`src/rtl/level_detector_scheduler_pkg.sv`:
```
// rtl/level_detector_scheduler_pkg.sv - shared state encoding and widths for the level detector scheduler
package level_detector_scheduler_pkg;

  localparam int DEFAULT_DB_WIDTH = 9;

  typedef enum logic [1:0] {
    ST_IDLE      = 2'd0,
    ST_ISSUE     = 2'd1,
    ST_WAIT      = 2'd2,
    ST_WRITEBACK = 2'd3
  } state_e;

endpackage

```
`src/rtl/level_detector_scheduler_rr_arbiter.sv`:
```
// rtl/level_detector_scheduler_rr_arbiter.sv - combinational round-robin pick: first pending at or after rr_ptr
module level_detector_scheduler_rr_arbiter #(
  parameter int NUM_CHANNELS = 4,
  parameter int PTR_W        = $clog2(NUM_CHANNELS)
) (
  input  logic [NUM_CHANNELS-1:0] pending_i,
  input  logic [PTR_W-1:0]        rr_ptr_i,
  output logic [PTR_W-1:0]        winner_o,
  output logic                    any_pending_o
);

  logic [PTR_W-1:0] idx;

  // Scan from the farthest offset down so the nearest pending channel overwrites last.
  always_comb begin
    winner_o      = '0;
    idx           = '0;
    any_pending_o = |pending_i;
    for (int k = NUM_CHANNELS - 1; k >= 0; k--) begin
      idx = PTR_W'((int'(rr_ptr_i) + k) % NUM_CHANNELS);
      if (pending_i[idx]) begin
        winner_o = idx;
      end
    end
  end

endmodule

```
`src/rtl/level_detector_scheduler.sv`:
```
// rtl/level_detector_scheduler.sv - shares one level detector across channels, round-robin, with per-channel level storage
module level_detector_scheduler
  import level_detector_scheduler_pkg::*;
#(
  parameter int NUM_CHANNELS   = 4,
  parameter int DB_WIDTH       = DEFAULT_DB_WIDTH,
  parameter int TIMEOUT_CYCLES = 15
) (
  input  logic                             clock,
  input  logic                             reset,
  input  logic [NUM_CHANNELS-1:0]          sample_valid,
  input  logic [NUM_CHANNELS*DB_WIDTH-1:0] sample_db,
  output logic                             det_start,
  output logic signed [DB_WIDTH-1:0]       det_input_db,
  output logic signed [DB_WIDTH-1:0]       det_stored_db,
  input  logic                             det_done,
  input  logic signed [DB_WIDTH-1:0]       det_output_level,
  output logic signed [DB_WIDTH-1:0]       level_out,
  output logic [NUM_CHANNELS-1:0]          level_valid,
  output logic                             busy,
  output logic [NUM_CHANNELS-1:0]          overrun,
  output logic                             timeout_err
);

  localparam int PTR_W = $clog2(NUM_CHANNELS);
  localparam int TMR_W = $clog2(TIMEOUT_CYCLES + 1);

  state_e state_q, state_d;

  logic [NUM_CHANNELS-1:0]    pending_q, pending_d;
  logic signed [DB_WIDTH-1:0] data_q   [NUM_CHANNELS];
  logic signed [DB_WIDTH-1:0] data_d   [NUM_CHANNELS];
  logic signed [DB_WIDTH-1:0] stored_q [NUM_CHANNELS];
  logic signed [DB_WIDTH-1:0] stored_d [NUM_CHANNELS];
  logic [NUM_CHANNELS-1:0]    overrun_q, overrun_d;
  logic [PTR_W-1:0]           rr_ptr_q, rr_ptr_d;
  logic [PTR_W-1:0]           win_q, win_d;
  logic [TMR_W-1:0]           timer_q, timer_d;
  logic                       done_q;
  logic                       start_q, start_d;
  logic signed [DB_WIDTH-1:0] in_db_q, in_db_d;
  logic signed [DB_WIDTH-1:0] st_db_q, st_db_d;
  logic signed [DB_WIDTH-1:0] level_q, level_d;
  logic [NUM_CHANNELS-1:0]    lvalid_q, lvalid_d;
  logic                       timeout_q, timeout_d;

  logic [NUM_CHANNELS-1:0]    clear_vec;
  logic [PTR_W-1:0]           arb_winner;
  logic                       arb_any;
  logic                       done_rise;

  level_detector_scheduler_rr_arbiter #(
    .NUM_CHANNELS (NUM_CHANNELS),
    .PTR_W        (PTR_W)
  ) u_arb (
    .pending_i     (pending_q),
    .rr_ptr_i      (rr_ptr_q),
    .winner_o      (arb_winner),
    .any_pending_o (arb_any)
  );

  // Only a fresh rising edge completes; a done left high from the previous job is ignored.
  assign done_rise = det_done & ~done_q;

  always_comb begin
    state_d   = state_q;
    pending_d = pending_q;
    data_d    = data_q;
    stored_d  = stored_q;
    overrun_d = overrun_q;
    rr_ptr_d  = rr_ptr_q;
    win_d     = win_q;
    timer_d   = timer_q;
    start_d   = 1'b0;
    in_db_d   = in_db_q;
    st_db_d   = st_db_q;
    level_d   = level_q;
    lvalid_d  = '0;
    timeout_d = timeout_q;
    clear_vec = '0;

    case (state_q)
      ST_IDLE: begin
        if (arb_any) begin
          state_d               = ST_ISSUE;
          win_d                 = arb_winner;
          start_d               = 1'b1;
          in_db_d               = data_q[arb_winner];
          st_db_d               = stored_q[arb_winner];
          clear_vec[arb_winner] = 1'b1;
          rr_ptr_d              = (arb_winner == PTR_W'(NUM_CHANNELS - 1)) ? '0
                                                                          : arb_winner + PTR_W'(1);
          timer_d               = '0;
        end
      end
      ST_ISSUE: begin
        state_d = ST_WAIT;
      end
      ST_WAIT: begin
        if (done_rise) begin
          state_d         = ST_WRITEBACK;
          stored_d[win_q] = det_output_level;
          level_d         = det_output_level;
          lvalid_d[win_q] = 1'b1;
        end else if (timer_q == TMR_W'(TIMEOUT_CYCLES - 1)) begin
          state_d   = ST_IDLE;
          timeout_d = 1'b1;
        end else begin
          timer_d = timer_q + TMR_W'(1);
        end
      end
      ST_WRITEBACK: begin
        state_d = ST_IDLE;
      end
      default: begin
        state_d = ST_IDLE;
      end
    endcase

    // A strobe on the channel being granted this cycle re-arms it without flagging overrun.
    for (int i = 0; i < NUM_CHANNELS; i++) begin
      if (clear_vec[i]) begin
        pending_d[i] = 1'b0;
      end
      if (sample_valid[i]) begin
        if (pending_q[i] && !clear_vec[i]) begin
          overrun_d[i] = 1'b1;
        end
        pending_d[i] = 1'b1;
        data_d[i]    = sample_db[i*DB_WIDTH +: DB_WIDTH];
      end
    end
  end

  always_ff @(posedge clock) begin
    if (reset) begin
      state_q   <= ST_IDLE;
      pending_q <= '0;
      overrun_q <= '0;
      rr_ptr_q  <= '0;
      win_q     <= '0;
      timer_q   <= '0;
      done_q    <= 1'b0;
      start_q   <= 1'b0;
      in_db_q   <= '0;
      st_db_q   <= '0;
      level_q   <= '0;
      lvalid_q  <= '0;
      timeout_q <= 1'b0;
      for (int i = 0; i < NUM_CHANNELS; i++) begin
        data_q[i]   <= '0;
        stored_q[i] <= '0;
      end
    end else begin
      state_q   <= state_d;
      pending_q <= pending_d;
      overrun_q <= overrun_d;
      rr_ptr_q  <= rr_ptr_d;
      win_q     <= win_d;
      timer_q   <= timer_d;
      done_q    <= det_done;
      start_q   <= start_d;
      in_db_q   <= in_db_d;
      st_db_q   <= st_db_d;
      level_q   <= level_d;
      lvalid_q  <= lvalid_d;
      timeout_q <= timeout_d;
      data_q    <= data_d;
      stored_q  <= stored_d;
    end
  end

  assign det_start     = start_q;
  assign det_input_db  = in_db_q;
  assign det_stored_db = st_db_q;
  assign level_out     = level_q;
  assign level_valid   = lvalid_q;
  assign busy          = (state_q != ST_IDLE);
  assign overrun       = overrun_q;
  assign timeout_err   = timeout_q;

endmodule

```
`config.mk`:
```
export PLATFORM = asap7
export DESIGN_NAME = level_detector_scheduler
export DESIGN_NICKNAME = d
export VERILOG_FILES = /design/src/rtl/level_detector_scheduler_pkg.sv /design/src/rtl/level_detector_scheduler_rr_arbiter.sv /design/src/rtl/level_detector_scheduler.sv
export SDC_FILE = /design/constraint.sdc
export NUM_CORES = 1
export LEC_CHECK = 0
export BUFFER_PORTS_ARGS = -buffer_cell BUFx4_ASAP7_75t_R
export CAP_MARGIN = 25
export CORE_MARGIN = 1
export CORE_UTILIZATION = 55
export CORNER = WC
export DETAILED_ROUTE_END_ITERATION = 10
export PLACE_DENSITY = 0.78
export SLEW_MARGIN = 20
export SYNTH_ARGS = -nofsm -noshare
export SYNTH_HDL_FRONTEND = slang
export SYNTH_SLANG_ARGS = --single-unit
```
`constraint.sdc`:
```
# times in ps, capacitances in fF
create_clock -name clock -period 510 [get_ports clock]
set_clock_uncertainty 15 [all_clocks]
set_input_delay 102 -clock clock [delete_from_list [all_inputs] [get_ports clock]]
set_output_delay 102 -clock clock [all_outputs]
set_load 5 [all_outputs]
```
### Yosys cells after proc, flatten, opt, wreduce, memory -nomap -nowiden

Index checks and enable logic that the tools add are counted.

* add/subtract/negate cells: 5
* magnitude comparators: 11
* equality and inequality tests: 9
* mux-type cells: 45
* bitwise logic cells: 7
* reductions and logical operators: 30

Operators with widths (count)
* $mux W9: 5
* $bmux W9 S2: 2
* $bwmux W36: 1
* $mux W4: 5
* $demux W9 S2: 1
* $lt A2 B3 Y1 const B: 6
* $mux W2: 8
* $mux W1: 15
* $reduce_and A2 Y1: 7
* $reduce_bool A2 Y1: 6
* $bmux W1 S2: 4
* $pmux W2 S4: 1
* $pmux W4 S2: 1
* $logic_and A1 B1 Y1: 7
* $eq A2 B2 Y1 const B: 3
* $ge A3 B3 Y1 const B: 2
* $ne A2 B2 Y1 const B: 3
* $not A2 Y3: 2
* $add A2 B1 Y2 const B: 2
* $add A2 B2 Y2 const B: 2
* $add A4 B1 Y4 const B: 1
* $demux W1 S2: 2
* $eq A4 B4 Y1 const B: 1
* $ge A2 B1 Y1 const B: 2
* other kinds (12): 18

* bits in registers: 124
* output and inout port bits: 38
* word-level logic and storage cells: 134

### Logic depth before layout (Yosys ltp)

Gate-level depths: netlist of run 1.

* word-level depth: 16
* mapped depth: 8

### Cells and area by module

Synthesis of run 1 repeated with hierarchy kept, for this count alone.

* cell total of the unflattened synthesis: 691
* area, all modules: 90.644 µm²

By module, submodules not included
* level_detector_scheduler: instances 1, cells each 676, area each 89.215 µm², seq. area each 36.158 µm²
* level_detector_scheduler_rr_arbiter: instances 1, cells each 15, area each 1.429 µm², seq. area each 0.000 µm²

### Worst setup path before layout of run 1

OpenSTA, ideal clock, no wires.

* path kind: register -> register
* start point: register pending_q[2]
* end point: register in_db_q[0], in the netlist det_input_db[0]
* setup time: 10.4 ps
* arrival: 387.9 ps
* setup slack: 96.7 ps
* stages on the path, launching flop included: 8
* path buffers: 2
* clock period less this slack: 413.3 ps
* cell sequence: DFFHQNx1 -> NAND2x1 -> AO21x1 -> BUFx2 -> BUFx2 -> AOI211x1 -> AO211x2 -> OR3x2

* longest elaborated chain between the ends: 10
* elaborated cells on any way between the ends: 18
* those cells by class: mux (15); bitwise (1); reduce/logical (2)

Ends and longest elaborated chain
* from (decl): line level_detector_scheduler.sv:30 `logic [NUM_CHANNELS-1:0] pending_q, pending_d;`
* from (signal assigned): line level_detector_scheduler.sv:156 `pending_q <= pending_d;`
* $bmux W1 S2: line level_detector_scheduler_rr_arbiter.sv:21 `if (pending_i[idx]) begin`
* $mux W1 (not written as such): line level_detector_scheduler_rr_arbiter.sv:21
* $mux W2 (4 in series): line level_detector_scheduler_rr_arbiter.sv:21
* $not A2 Y3 (not written as such): line level_detector_scheduler.sv:88 `in_db_d = data_q[arb_winner];`
* $bmux W9 S2: line level_detector_scheduler.sv:88
* $mux W9 (not written as such) (2 in series): line level_detector_scheduler.sv:88
* to (signal assigned): line level_detector_scheduler.sv:163 `in_db_q <= in_db_d;`
* to (decl): line level_detector_scheduler.sv:41 `logic signed [DB_WIDTH-1:0] in_db_q, in_db_d;`

Several ways; a longest one is shown, not always the timed one. The select of a mux whose other input is x is not followed.
A chain may end at the register's enable or synchronous reset.

### Worst setup path in the final report of run 1

* start point: register pending_q[1]
* end point: register in_db_q[5], in the netlist det_input_db[5]

The elaborated chain is that of the path after synthesis.

==> metrics.yaml, run 1 <==
status: "completed"
r2r-end: "det_input_db[5]"
dr.pass1.iters: 4
cp_data_required_time_ps: 593
clk_latency_ps: 123
min-delay-start: "det_done"
end_kind: "flip-flop"
core_area_um2: 169
tns_ps: 0
initialDrtViolationCount: 125
crit_arrival_ps: 567
rr_startpoint: "pending_q[1]"
cts_buffers: 17
maxCapViolCount: 0
ys_ff_latch: 124
p_per_area_nw_per_um2: 6690
htree_levels: 4
routabilityCongestion: 0.572
die_h_um: 15.1
final_hold_viol_count: 0
clk_pin_slew_ps: 22
min_path_cells: 2
grt_remaining_overflow: 0
tightest_slew_ps: 242
ys_seq_area_share_pct: 38.3
synth_compound_area_share_pct: 22.0
final_common_cell: "DFFHQNx1"
setup_violations: 0
synthTopCellsByArea: "DFFHQNx1 38%, OA211x2 11%, BUFx2 8.0%"
cts-root-buf: "BUFx4"
avgRoutedWirePerCell_um: 2.08
cts_resized: 0
placed_area_um2: 96.5
initial_core_util_pct: 55.9
synth_area_um2: 94.3
vias_per_cell: 7.23
ys_types: 32
grt_max_degree: 95
synthAdderAreaFrac_pct: 0
die_w_um: 15.1
grt_pass1_wl_um: 2800
design_area_um2: 103
yosys.area_share.simple_pct: 22.9
syn_nets: 796
crit_type: "flip-flop to flip-flop"
die-area_um2: 228
yosys_warnings: 1
num_rows: 48
nNetsFinal: 789
synth_comb_area_leader: "simple AND/OR/NAND/NOR gates"
ff2ff_path_depth: 7
cp-start-kind: "flip-flop"
final_max_slew_viol_count: 0
rrSetupSlack_ps: 27
avgSynthCellArea_um2: 0.127
synth_xor_area_share_pct: 0.170
vdd_ir_drop_max_mv: 2.48
synth.top_cell.area_share_pct: 38.3
p_leak_uw: 1.34
drcViolationCount: 0
dp_hpwl_um: 1260
ios: 90
synth_cells: 744
area_growth_pct: 9.01
wl_um: 1760
vias: 6115
final_cell_mix: "124 x DFFHQNx1, 90 x BUFx4, 89 x INVx1, 87 x OA211x2, 81 x NAND2x1"
clkSinkCount: 124
grt_pass1_vias: 5726
slew_headroom_pct: 24.3
fin_crit_ps: 483
yosys.area.top_type: "DFFHQNx1"
crit_fanout: 21
detail-route-antenna-nets: 0
port_buffers: 89
hold_ws_ps: 9.61
rsz0062_at_grt: "no"
max_freq_ghz: 2.07
grt.total_usage_pct: 9.58
clock_path_buffers: 2
cts_tree: "built"
drive_above_1_share_pct: 37.3
holdCritPathClass: "primary input to flip-flop"
antenna_cells: 0
fin_crit_sh_pct: 94.7
hold-path-endpoint: "done_q"
[what timing repair did]
action / CTS / global route
setup endpoints to repair: 0 / 1
hold buffers: 1 / 0
setup buffers: 0 / 1
endpoints found under the hold margin: 2 / 0
[through the flow]
stage / setup slack [ps] / util, % / total power (µW) / cells
after CTS: 12.0 / 60.7 / 688 / 843
final: 26.8 / 60.9 / 688 / 846
after floorplan: 96.7 / - / 411 / 744
after global routing: 9.78 / 60.9 / 704 / 846
after global placement: 45.6 / 57.2 / 422 / 810
after detailed placement: 30.1 / 57.2 / 424 / 810
[synthesized netlist by cell type]
cell type and instances:
AND2x2 4, AND2x4 1, AND3x1 6, AND4x1 36
AND4x2 1, AO211x2 18, AO21x1 9, AO221x1 1
AO22x1 3, AO32x1 2, AOI211x1 18, AOI21x1 2
AOI221x1 1, BUFx2 104, BUFx3 22, BUFx4f 3
BUFx6f 11, DFFHQNx1 124, INVx1 90, INVx4 2
NAND2x1 81, NAND3x1 2, NOR2x1 46, OA211x2 87
OA21x2 6, OAI21x1 2, OAI22x1 3, OR2x2 11
OR3x1 26, OR3x2 1, OR4x1 20, XOR2x2 1
[per-layer routing]
layer | wire length [µm] | global-route usage (%)
M2 | 657 | 22.2
M6 | 0 | 0
M5 | 67 | 2.97
M3 | 866 | 18.7
M7 | 0 | 0
M4 | 168 | 2.92
[registers in the layout (all words and copies together), names as in the netlist, 4 cells and up]
name / count
data_q: 36
det_input_db: 9
det_stored_db: 9
level_out: 9
level_valid: 4
overrun: 4
pending_q: 4
stored_q: 36
timer_q: 4
[critical path, stage by stage (launching register included)]
cell and delay (ps):
DFFHQNx1 113, AND4x2 67, BUFx2 73, OAI21x1 27
BUFx3 66, NOR2x1 27, AO211x2 41, OR3x1 25
[how the worst max path moves through the flow]
stage            startpoint                to  slack [ps]  depth (start not counted)
2_1_floorplan  pending_q[2]   det_input_db[0]          97                          7
4_1_cts          state_q[0]              busy          12                          3
3_5_place_dp   pending_q[1]   det_input_db[1]          30                          7
6_report       pending_q[1]   det_input_db[5]          27                          7
3_3_place_gp   pending_q[1]   det_input_db[6]          46                          7
5_1_grt        pending_q[1]  det_stored_db[4]          10                          7
[layout make-up]
type / count / area, µm²
timing repair buffer: 114 / 11.3
inverter: 92 / 4.14
sequential: 124 / 36.2
clock buffer: 26 / 5.38
tap: 96 / 2.80
fill: 819 / 65.9
multi-input combinational: 388 / 42.6
clock inverter: 6 / 0.467
[logic make-up (layout without fill, tap and decap cells)]
| logic type | after synthesis | after routing |
|---|---|---|
| xor gates and xnor gates | 1 | 1 |
| and+or+nand+nor | 235 | 235 |
| DFF | 124 | 124 |
| buffers and inverters | 232 | 238 |
| AOI/OAI and AO/OA | 152 | 152 |
[power breakdown]
part	total [µW]	switching [µW]	internal, µW
Sequential	268	14.9	253
Combinational	151	90.5	59.2
Clock	269	93.0	176
Total	688	198	488
(Power assumes the default switching activity.)
==> run 2: changes to the inputs <==
--- a/config.mk
+++ b/config.mk
@@ -10,8 +10,10 @@
 export CORE_MARGIN = 1
 export CORE_UTILIZATION = 55
 export CORNER = WC
+export CTS_BUF_LIST = BUFx2_ASAP7_75t_R
 export DETAILED_ROUTE_END_ITERATION = 10
 export PLACE_DENSITY = 0.78
+export SKIP_CTS_REPAIR_TIMING = 1
 export SLEW_MARGIN = 20
 export SYNTH_ARGS = -nofsm -noshare
 export SYNTH_HDL_FRONTEND = slang
==> run 2 against run 1 <==
  * First-iteration DRC count shrank 14%
  * Final area shrank 1.9%
  * Setup slack lost 9.4 ps
  * Sequential share of layout area grew 0.67 points
  * Clock power shrank 54%
  * Register-to-register slack lost 9 ps
  * Sequential cell count is the same
  * Combinational power is essentially flat
  * Die area is the same
  * Via count grew 0.80%
  * Critical path depth is the same
==> metrics.yaml, run 2 (synthesis results as in run 1) <==
cts_buffers: 17  # unchanged
top_layer: "M5"  # unchanged
die_w_um: 15.1  # unchanged
initialDrtViolationCount: 108  # was 125
grt_remaining_overflow: 0  # unchanged
cp_data_required_time_ps: 596  # was 593 ps
cp-start-kind: "flip-flop"  # unchanged
wl_m3_um: 852  # was 866 µm
area_growth_pct: 6.99  # was 9.01%
fin_crit_ps: 493  # was 483 ps
final_cell_mix: "124 x DFFHQNx1, 89 x INVx1, 88 x BUFx4, 87 x OA211x2, 81 x NAND2x1"  # was 124 x DFFHQNx1, 90 x BUFx4, 89 x INVx1, 87 x OA211x2, 81 x NAND2x1
grt.total_usage_pct: 9.47  # was 9.58%
grt_pass1_wl_um: 2770  # was 2800 µm
dr.pass1.iters: 4  # unchanged
drive_above_1_share_pct: 39.0  # was 37.3%
wl_um: 1750  # was 1760 µm
setup_violations: 0  # unchanged
max_freq_ghz: 2.03  # was 2.07 GHz
final_hold_viol_count: 0  # unchanged
tightest_slew_ps: 215  # was 242 ps
place_ws_ps: 30.1  # unchanged
maxCapViolCount: 0  # unchanged
status: "completed"  # unchanged
crit_type: "flip-flop to flip-flop"  # unchanged
multi_input_area_um2: 42.6  # unchanged
wl_m2_um: 672  # was 657 µm
slew_headroom_pct: 32.7  # was 24.3%
tns_ps: 0  # unchanged
drcViolationCount: 0  # unchanged
p_leak_uw: 1.27  # was 1.34 µW
dp_cells: 810  # unchanged
clock_path_buffers: 2  # unchanged
slowest_delay_ps: 123  # was 113 ps
cts-root-buf: "BUFx2"  # was BUFx4
port_buffers: 89  # unchanged
htree_levels: 4  # unchanged
rsz0062_at_grt: "no"  # unchanged
grt_max_degree: 95  # unchanged
nNetsFinal: 809  # was 789
die_h_um: 15.1  # unchanged
ios: 90  # unchanged
m4_length_um: 155  # was 168 µm
end_kind: "flip-flop"  # unchanged
clk_latency_ps: 126  # was 123 ps
die-area_um2: 228  # unchanged
setup_ws_ps: 17.4  # was 26.8 ps
fill_cells: 851  # was 819
critPathSlowestCell: "DFFHQNx1"  # unchanged
cts_tree: "built"  # unchanged
detail-route-antenna-nets: 0  # unchanged
antenna_cells: 0  # unchanged
crit_arrival_ps: 579  # was 567 ps
vdd_ir_drop_max_mv: 1.62  # was 2.48 mV
clk_pin_slew_ps: 56  # was 22 ps
grt_pass1_vias: 5704  # was 5,726
reg_top3: "data_q x36, stored_q x36"  # unchanged
holdCritPathClass: "primary input to flip-flop"  # unchanged
fin_util_pct: 59.8  # was 60.9%
ff_latch_area_um2: 36.2  # unchanged
vias_per_cell: 7.12  # was 7.23
routabilityCongestion: 0.572  # unchanged
final_common_cell: "DFFHQNx1"  # unchanged
num_rows: 48  # unchanged
fin_crit_sh_pct: 96.6  # was 94.7%
final_max_slew_viol_count: 0  # unchanged
core_area_um2: 169  # unchanged
vias: 6164  # was 6,115
dp_hpwl_um: 1260  # unchanged
hold_ws_ps: 14.4  # was 9.61 ps
avgRoutedWirePerCell_um: 2.02  # was 2.08 µm
cp_cell_sequence: "AND4x2 > BUFx2 > OAI21x1 > BUFx3 > NOR2x1 > AO211x2 > OR3x1"  # unchanged
crit_fanout: 21  # unchanged
initial_core_util_pct: 55.9  # unchanged
clkSinkCount: 124  # unchanged
layout.cells.non_filler: 866  # was 846
p_per_area_nw_per_um2: 5370  # was 6690 nW/µm²
[run 2: layer usage]
| layer | track usage (%) | vias up |
|---|---|---|
| M4 | 2.73 | 81 |
| M6 | 0 | 0 |
| M5 | 3.19 | 0 |
| M3 | 18.3 | 342 |
| M7 | 0 | - |
| M1 | - | 2475 |
| M2 | 21.9 | 3266 |
[run 2: layout make-up]
cell class | count | area share (%)
clock inverters | 13 | 0.954
flip-flops and latches | 124 | 35.8
clock buffers | 19 | 1.37
repair buffers | 134 | 12.7
multi-input cells | 388 | 42.2
inverters | 92 | 4.10
well taps | 96 | 2.77
[run 2: path summary, 6_finish.rpt]
path,cells past startpoint,startpoint,to,slack (ps)
setup / recovery,7,pending_q[1],det_input_db[6],17
hold / removal,2,sample_db[33],data_q[6],14
setup reg to reg,7,pending_q[1],det_input_db[6],17
hold reg to reg,1,overrun[2],overrun[2],62
[run 2: per-stage QoR]
stage | power (µW) | area (µm²)
floorplan | 411 | 94.3
global placement | 422 | 96.5
detailed placement | 424 | 96.5
CTS | 539 | 98.9
global route | 557 | 101
finish | 542 | 101
[run 2: report_power, final]
| group | total (µW) | switching (µW) | internal (µW) | leakage, µW |
|---|---|---|---|---|
| clock | 123 | 85.7 | 37.5 | 0.0321 |
| sequential | 266 | 14.8 | 251 | 0.331 |
| combinational | 153 | 91.1 | 60.9 | 0.908 |
| total | 542 | 192 | 349 | 1.27 |
[run 2: worst max-delay path: cells and delay by family (launching register included)]
kind / cells / cell delay, ps
AO/OA/AOI/OAI: 2 / 69
buffers and inverters: 2 / 138
flip-flops: 1 / 123
AND/OR/NAND/NOR: 3 / 120
